<file path="config.mk">
export PLATFORM = asap7
export DESIGN_NAME = rgb_expand_dim
export DESIGN_NICKNAME = d
export VERILOG_FILES = /design/src/rtl/rgb_expand_dim.sv
export SDC_FILE = /design/constraint.sdc
export NUM_CORES = 1
export LEC_CHECK = 0
export BUFFER_PORTS_ARGS = -buffer_cell BUFx2_ASAP7_75t_R
export CAP_MARGIN = 25
export CORE_UTILIZATION = 35
export CORNER = TC
export DETAILED_ROUTE_END_ITERATION = 10
export GPL_TIMING_DRIVEN = 0
export PLACE_DENSITY = 0.64
export SLEW_MARGIN = 10
export SYNTH_ARGS = -nofsm -noshare
export SYNTH_HDL_FRONTEND = slang
export SYNTH_SLANG_ARGS = --single-unit
</file>
<file path="constraint.sdc">
# times in ps, capacitances in fF
create_clock -name clk -period 314 [get_ports clk]
set_input_delay 62.8 -clock clk [delete_from_list [all_inputs] [get_ports clk]]
set_output_delay 62.8 -clock clk [all_outputs]
set_load 10 [all_outputs]
</file>
<file path="src/rtl/rgb_expand_dim.sv">
// rgb_expand_dim: expands packed RGB to 24-bit {R8,B8,G8} through a 2-stage pipeline and applies
// a frame-synchronous multi-level dimming fade. Define RGB_DIM_WINDOW_EN to exempt the highlight window.
module rgb_expand_dim #(
    parameter int IN_BITS     = 4,
    parameter int CW          = 12,
    parameter int WIN_X0      = 283,
    parameter int WIN_Y0      = 220,
    parameter int WIN_X1      = 483,
    parameter int WIN_Y1      = 355,
    parameter int DIM_MAX     = 2,
    parameter int FADE_FRAMES = 2
) (
    input  logic                             clk,
    input  logic                             rst_n,
    input  logic [3*IN_BITS-1:0]             pix_in,
    input  logic                             pix_valid,
    input  logic [CW-1:0]                    hdata,
    input  logic [CW-1:0]                    vdata,
    input  logic                             frame_start,
    input  logic                             to_black,
    output logic [23:0]                      rgb888,
    output logic                             rgb_valid,
    output logic [$clog2(DIM_MAX+1)-1:0]     dim_level,
    output logic                             fade_busy
);
    localparam int LW   = $clog2(DIM_MAX + 1);
    localparam int CNTW = $clog2(FADE_FRAMES + 1);

    // Bit 1 of the encoding marks the two fading states, so fade_busy is a plain register bit.
    typedef enum logic [1:0] {
        ST_IDLE     = 2'b00,
        ST_DIMMED   = 2'b01,
        ST_FADE_IN  = 2'b10,
        ST_FADE_OUT = 2'b11
    } state_e;

    state_e               state_q, state_d, fade_st_s, settle_st_s;
    logic [LW-1:0]        level_q, level_d, target_s, step_level_s;
    logic [CNTW-1:0]      cnt_q, cnt_d, cnt_inc_s;
    logic                 in_window_s;
    logic                 s1_valid_q;
    logic [3*IN_BITS-1:0] s1_pix_q;
    logic                 s1_win_q;
    logic [LW-1:0]        s1_lvl_q;
    logic [LW-1:0]        eff_lvl_s;
    logic [23:0]          rgb_d, rgb_q;
    logic                 rgb_valid_q;

    function automatic logic [IN_BITS-1:0] dim_ch(input logic [IN_BITS-1:0] c, input logic [LW-1:0] l);
        logic [IN_BITS-1:0] lx;
        lx = IN_BITS'(l);
        return (c > lx) ? (c - lx) : {IN_BITS{1'b0}};
    endfunction

    function automatic logic [7:0] expand8(input logic [IN_BITS-1:0] c);
        logic [7:0] e;
        for (int i = 0; i < 8; i++) begin
            e[7-i] = c[IN_BITS-1-(i%IN_BITS)];
        end
        return e;
    endfunction

`ifdef RGB_DIM_WINDOW_EN
    localparam logic [CW-1:0] X0 = CW'(WIN_X0);
    localparam logic [CW-1:0] Y0 = CW'(WIN_Y0);
    localparam logic [CW-1:0] X1 = CW'(WIN_X1);
    localparam logic [CW-1:0] Y1 = CW'(WIN_Y1);

    // Inclusive highlight-window test.
    always_comb begin
        in_window_s = (hdata >= X0) && (hdata <= X1) && (vdata >= Y0) && (vdata <= Y1);
    end
`else
    logic unused_coord_s;
    assign unused_coord_s = ^{hdata, vdata, CW'(WIN_X0), CW'(WIN_Y0), CW'(WIN_X1), CW'(WIN_Y1)};

    // Without the window feature every pixel is dimmed.
    always_comb begin
        in_window_s = 1'b0;
    end
`endif

    // Fade FSM state register.
    always_ff @(posedge clk or negedge rst_n) begin
        if (!rst_n) begin
            state_q <= ST_IDLE;
            level_q <= {LW{1'b0}};
            cnt_q   <= {CNTW{1'b0}};
        end else begin
            state_q <= state_d;
            level_q <= level_d;
            cnt_q   <= cnt_d;
        end
    end

    // Fade next state: a direction change restarts the frame count at 1.
    always_comb begin
        target_s     = to_black ? LW'(DIM_MAX) : {LW{1'b0}};
        fade_st_s    = to_black ? ST_FADE_IN : ST_FADE_OUT;
        settle_st_s  = to_black ? ST_DIMMED : ST_IDLE;
        step_level_s = to_black ? (level_q + LW'(1)) : (level_q - LW'(1));
        cnt_inc_s    = (state_q == fade_st_s) ? (cnt_q + CNTW'(1)) : CNTW'(1);
        state_d      = state_q;
        level_d      = level_q;
        cnt_d        = cnt_q;
        if (!frame_start) begin
            state_d = state_q;
        end else if (level_q == target_s) begin
            state_d = settle_st_s;
            cnt_d   = {CNTW{1'b0}};
        end else if (cnt_inc_s >= CNTW'(FADE_FRAMES)) begin
            level_d = step_level_s;
            cnt_d   = {CNTW{1'b0}};
            state_d = (step_level_s == target_s) ? settle_st_s : fade_st_s;
        end else begin
            cnt_d   = cnt_inc_s;
            state_d = fade_st_s;
        end
    end

    // Stage 1: capture pixel, window flag and the level in force before any same-cycle update.
    always_ff @(posedge clk or negedge rst_n) begin
        if (!rst_n) begin
            s1_valid_q <= 1'b0;
            s1_pix_q   <= {(3*IN_BITS){1'b0}};
            s1_win_q   <= 1'b0;
            s1_lvl_q   <= {LW{1'b0}};
        end else begin
            s1_valid_q <= pix_valid;
            if (pix_valid) begin
                s1_pix_q <= pix_in;
                s1_win_q <= in_window_s;
                s1_lvl_q <= level_q;
            end
        end
    end

    // Stage 2 datapath: saturating dim, bit-replication expand, panel order {R,B,G}.
    always_comb begin
        eff_lvl_s = s1_win_q ? {LW{1'b0}} : s1_lvl_q;
        if (s1_valid_q) begin
            rgb_d = {expand8(dim_ch(s1_pix_q[3*IN_BITS-1 -: IN_BITS], eff_lvl_s)),
                     expand8(dim_ch(s1_pix_q[IN_BITS-1:0], eff_lvl_s)),
                     expand8(dim_ch(s1_pix_q[2*IN_BITS-1 -: IN_BITS], eff_lvl_s))};
        end else begin
            rgb_d = rgb_q;
        end
    end

    // Stage 2 output registers.
    always_ff @(posedge clk or negedge rst_n) begin
        if (!rst_n) begin
            rgb_q       <= 24'h000000;
            rgb_valid_q <= 1'b0;
        end else begin
            rgb_q       <= rgb_d;
            rgb_valid_q <= s1_valid_q;
        end
    end

    // Outputs come straight from registers.
    always_comb begin
        rgb888    = rgb_q;
        rgb_valid = rgb_valid_q;
        dim_level = level_q;
        fade_busy = state_q[1];
    end
endmodule

</file>
==> key figures, run 1 <==
Finish
  • Most common cell after layout, fill and taps aside: BUFx2
  • Final Core Density: 0.463
  • Layout Nets: 309
  • Most frequent cells in the layout: BUFx2, DFFASRHQNx1, TIEHIx1
  • # fillers: 410
  • N_diodes: 0
  • Fraction of layout cells with a size suffix above 1: 0.368
  • Area grow syn2layout: 26.1%

Detailed routing
  • Wire per inst: 1.27 um
  • Routed via count: 1704
  • Antenna viol nets, final: 0
  • M3 routed WL: 187 um
  • M4 routed WL: 45 um
  • Highest metal used: M5
  • Initial DRC count: 31
  • Drt pass-1 iters: 2
  • Final wirelength: 415 um
  • Remaining DRCs: 0
  • Vias per inst: 5.20
  • Wl on M2: 160 um

Place
  • Setup slack at placement: 52.9 ps
  • PortBufs: 43
  • RePlAce Congestion: 0.505
  • Hpwl dp: 342 um

STA
  • Final setup margin: 32.3 ps
  • Final Skew: 4.20 ps
  • Setup tns final: 0 ps
  • Worst slew margin: 0.577
  • Min Tclk post-route: 282 ps
  • RSZ-0062 raised after global routing: false
  • Slew at the pin closest to its max-slew limit: 136 ps
  • Final Max Tran Viols: 0
  • Final setup viols: 0
  • Final period util: 0.897
  • Fmax: 3550 MHz
  • Final Hold Vio Count: 0
  • Hold slack: 11.3 ps

Floorplanning
  • # rows: 31
  • Die Ht: 10.7 um
  • CORE AREA: 72.3 sq um
  • Die area: 115 sq um
  • Die extent in x: 10.7 um
  • Starting Density: 0.368
  • Io pins: 69

Run
  • Maxcap violations: 0

Critical path
  • CP endpoint kind: output pin
  • Worst Setup Start Kind: register
  • Worst path bufs/invs: 2
  • Crit path kind: reg2out
  • Worst path slowest cell: DFFASRHQNx1
  • Worst path max stage delay: 82 ps
  • CP cell instances: INVx1, BUFx2
  • Register-to-register setup slack: 48 ps
  • Worst EP required: 251 ps
  • Crit-path leading delay family: buffers and inverters
  • Critical path peak fanout: 6
  • Data arrival time of the worst path: 219 ps

Logic synthesis
  • Synthesized area per cell: 0.145 sq um
  • Seq/Total Area, Yosys: 0.471
  • Yosys reg bits: 33
  • Post-synthesis cell count: 183
  • Mapped cell area: 26.6 sq um
  • Post-synth ARST share: 1.00
  • Ys Warns: 1
  • Top_reg_cell synth: DFFASRHQNx1
  • Unique cell type count in the Yosys netlist: 31

CTS
  • CTS sink cnt: 33
  • Clock latency on the worst-skew pair: 50 ps
  • H-tree levels: 2
  • Postcts setup bufs: 0
  • Worst-path clk slew: 28 ps
  • Hold Buf Count CTS: 0
  • CTS tree: done
  • Clock root buffer: BUFx2
  • Clock Path Buffers: 2
  • CTS buffer count: 5
  • # resized after CTS: 0

Power and ir drop
  • VDD IR-drop max: 4170 uV
  • Leakage power: 19.9 nW
  • Pwr Density: 17200 mW/mm^2

Global routing
  • Largest net degree at the start of global routing: 34
  • First-pass GRT wire length: 724 um
  • GRT Util Overall: 0.0493
  • Grt ovf: 0
  • Vias in the first global route: 1726

Status
  • Status: completed

Min path
  • Worst min-delay path category: in2reg
Yosys cell counts (2+ instances only):
cell         number  area, sq um
DFFASRHQNx1      33         12.5
INVx1            25         1.09
AO21x1           18         1.57
BUFx2            17         1.24
NOR2x1           16         1.40
AO22x1           10         1.31
AND2x2            8        0.700
NAND2x1           8        0.700
AOI21x1           5        0.583
OA211x2           4        0.467
OA21x2            4        0.408
OR3x1             4        0.350
XNOR2x2           4        0.642
AOI211x1          3        0.525
FAx1              3        0.612
OR2x2             3        0.262
BUFx6f            2        0.292
OAI21x1           2        0.233
OR4x1             2        0.204
layer usage:
layer  up-vias  GRT usage
M7           -          0
M6           0          0
M5           0     0.0236
M4          21     0.0234
M3          76     0.0962
M2         898     0.0992
M1         709          -
registers in the layout, summed over array words and instances, names as in the netlist:
register	flops
s1_valid_q	1
rgb_valid	1
s1_lvl_q	2
state_q	2
dim_level	2
cnt_q	1
rgb888	12
s1_pix_q	12
path summary, 6_finish.rpt:
check / start / end / depth (start not counted)
max reg2reg: s1_lvl_q[0]$_DFFE_PN0P_ / rgb888[14]$_DFFE_PN0P_ / 6
max: dim_level[0]$_DFFE_PN0P_ / dim_level[0] / 2
min in group asynchronous: rst_n / rgb888[19]$_DFFE_PN0P_ / 1
min reg2reg: s1_valid_q$_DFF_PN0_ / rgb_valid$_DFF_PN0_ / 1
max in group asynchronous: rst_n / cnt_q[0]$_DFFE_PN0P_ / 1
min: pix_valid / s1_valid_q$_DFF_PN0_ / 1
cells by family (layout without fill, tap and decap cells):
kind of cell / Yosys count / count (layout) / share of synthesized area
and+or+nand+nor: 45 / 45 / 0.154
other: 1 / 33 / 0.00165
DFF: 33 / 33 / 0.471
xor gates and xnor gates: 6 / 6 / 0.0368
AOI/OAI and AO/OA: 49 / 49 / 0.210
buffers and inverters: 46 / 97 / 0.104
adders and majority gates: 3 / 3 / 0.0230
where the power goes:
| part | switching [mW] | internal, mW | total, mW |
|---|---|---|---|
| logic | 0.219 | 0.115 | 0.333 |
| clock network | 0.0381 | 0.0255 | 0.0636 |
| registers | 0.0305 | 0.148 | 0.178 |
final cells by class:
cell class,instances,area (sq um),area share
clock buffer,8,0.583,0.0174
timing repair buffer,43,3.13,0.0936
sequential,33,12.5,0.373
tap,62,1.81,0.0540
tie,33,1.44,0.0431
buffer,19,1.53,0.0457
inverter,27,1.22,0.0366
multi-input combinational,103,11.3,0.336
metrics by stage:
| step | instance area, sq um | total power, mW | instances |
|---|---|---|---|
| global placement | 32.9 | 0.516 | 320 |
| finish | 33.5 | 0.575 | 328 |
| CTS | 33.5 | 0.580 | 328 |
| detailed placement | 32.9 | 0.518 | 320 |
| global route | 33.5 | 0.597 | 328 |
| floorplan | 28.0 | 0.458 | 215 |
Note: power is estimated with default switching activity, not from simulation.
==> run 2: changes to the inputs <==
PLACE_DENSITY = 0.71   (was 0.64)
==> key figures, run 2 (synthesis results as in run 1) <==
Min path
  • Hold path cells: 1
  • HP Start: pix_valid
  • Worst min-delay path category: in2reg
  • Worst Hold End: s1_valid_q$_DFF_PN0_

STA
  • Worst slew margin: 0.565
  • Final Max Tran Viols: 0
  • Hold slack: 9.73 ps
  • Min Tclk post-route: 286 ps
  • Final setup viols: 0
  • RSZ-0062 raised after global routing: false
  • Final Hold Vio Count: 0
  • Final period util: 0.910
  • Final Skew: 3.76 ps
  • Setup tns final: 0 ps
  • Fmax: 3500 MHz
  • Slew at the pin closest to its max-slew limit: 139 ps

CTS
  • H-tree levels: 2
  • Clock Path Buffers: 2
  • Hold Buf Count CTS: 0
  • Postcts setup bufs: 0
  • CTS buffer count: 5
  • # resized after CTS: 0
  • Clock root buffer: BUFx2
  • Worst-path clk slew: 31 ps
  • CTS sink cnt: 33
  • Clock latency on the worst-skew pair: 51 ps
  • CTS tree: done

Critical path
  • Worst EP required: 251 ps
  • CP endpoint kind: output pin
  • Reg-to-Reg Start: s1_lvl_q[0]$_DFFE_PN0P_
  • Worst path max stage delay: 82 ps
  • Worst reg2reg endpoint: rgb888[22]$_DFFE_PN0P_
  • Register-to-register setup slack: 45 ps
  • Setup crit start: dim_level[0]$_DFFE_PN0P_
  • Crit path kind: reg2out
  • Worst path slowest cell: DFFASRHQNx1
  • Worst Setup Start Kind: register
  • Critical path peak fanout: 6
  • Crit-path leading delay family: buffers and inverters
  • Worst reg-to-reg path cell count: 6
  • Worst path bufs/invs: 2
  • Data arrival time of the worst path: 223 ps
  • CP cell instances: INVx1, BUFx2

Detailed routing
  • Wire per inst: 1.31 um
  • Final wirelength: 430 um
  • Remaining DRCs: 0
  • Antenna viol nets, final: 0
  • Drt pass-1 iters: 2
  • Routed via count: 1710
  • Vias per inst: 5.21
  • Initial DRC count: 56

Floorplanning
  • Die Ht: 10.7 um
  • Io pins: 69
  • Starting Density: 0.368
  • CORE AREA: 72.3 sq um
  • Die area: 115 sq um
  • # rows: 31
  • Die extent in x: 10.7 um

Place
  • PortBufs: 43
  • RePlAce Congestion: 0.511
  • Hpwl dp: 345 um
  • Placed inst area: 32.9 sq um

Global routing
  • Largest net degree at the start of global routing: 34
  • Vias in the first global route: 1717
  • First-pass GRT wire length: 746 um
  • GRT Util Overall: 0.0510
  • Grt ovf: 0

Finish
  • Layout Nets: 309
  • N_diodes: 0
  • Most frequent cells in the layout: BUFx2, DFFASRHQNx1, TIEHIx1
  • Fraction of layout cells with a size suffix above 1: 0.368
  • Design area: 33.8 sq um
  • Area grow syn2layout: 27.3%
  • Most common cell after layout, fill and taps aside: BUFx2

Power and ir drop
  • Pwr Density: 17800 mW/mm^2
  • VDD IR-drop max: 4810 uV
  • Leakage power: 20.5 nW
  • Design Power: 0.604 mW

Status
  • Status: completed

Run
  • Maxcap violations: 0
## run 2: worst reg2reg max path: stages (launching register included)
cell and delay (ps):
DFFASRHQNx1 80, INVx2 34, NAND2x1 25, FAx1 37, XNOR2x2 36, AND2x2 19
AO22x1 21
## run 2: stage by stage
step	cells	setup slack, ps	util
2_1_floorplan	215	61.8	-
3_3_place_gp	320	53.3	0.455
3_5_place_dp	320	49.8	0.455
4_1_cts	328	28.5	0.468
5_1_grt	328	19.5	0.468
6_report	328	28.4	0.468
## run 2: how the worst max path moves through the flow
stage,endpoint,slack [ps],cells past startpoint
2_1_floorplan,rgb888[22]$_DFFE_PN0P_,62,6
3_3_place_gp,rgb888[22]$_DFFE_PN0P_,53,6
3_5_place_dp,rgb888[22]$_DFFE_PN0P_,50,6
4_1_cts,dim_level[0],28,2
5_1_grt,dim_level[0],20,2
6_report,dim_level[0],28,2
## run 2: final cells by class
cell class                      instances  area (sq um)
Fill cell                             425          38.5
Tie cell                               33          1.44
Buffer                                 19          1.53
Inverter                               27          1.22
Sequential cell                        33          12.5
Multi-Input combinational cell        103          11.3
Timing Repair Buffer                   43          3.13
Clock buffer                            8         0.919
Tap cell                               62          1.81
## run 2: where the power goes
part	switching [mW]	internal, mW	total [mW]
sequential	0.0305	0.148	0.178
clock	0.0410	0.0506	0.0916
combinational	0.219	0.115	0.334
total	0.291	0.313	0.604
## run 2: layer usage
layer	up-vias	global-route usage	wire length, um
M1	710	-	-
M3	76	0.0992	203
M2	905	0.101	148
M6	0	0	0
M4	19	0.0260	52
M5	0	0.0248	27
M7	-	0	0
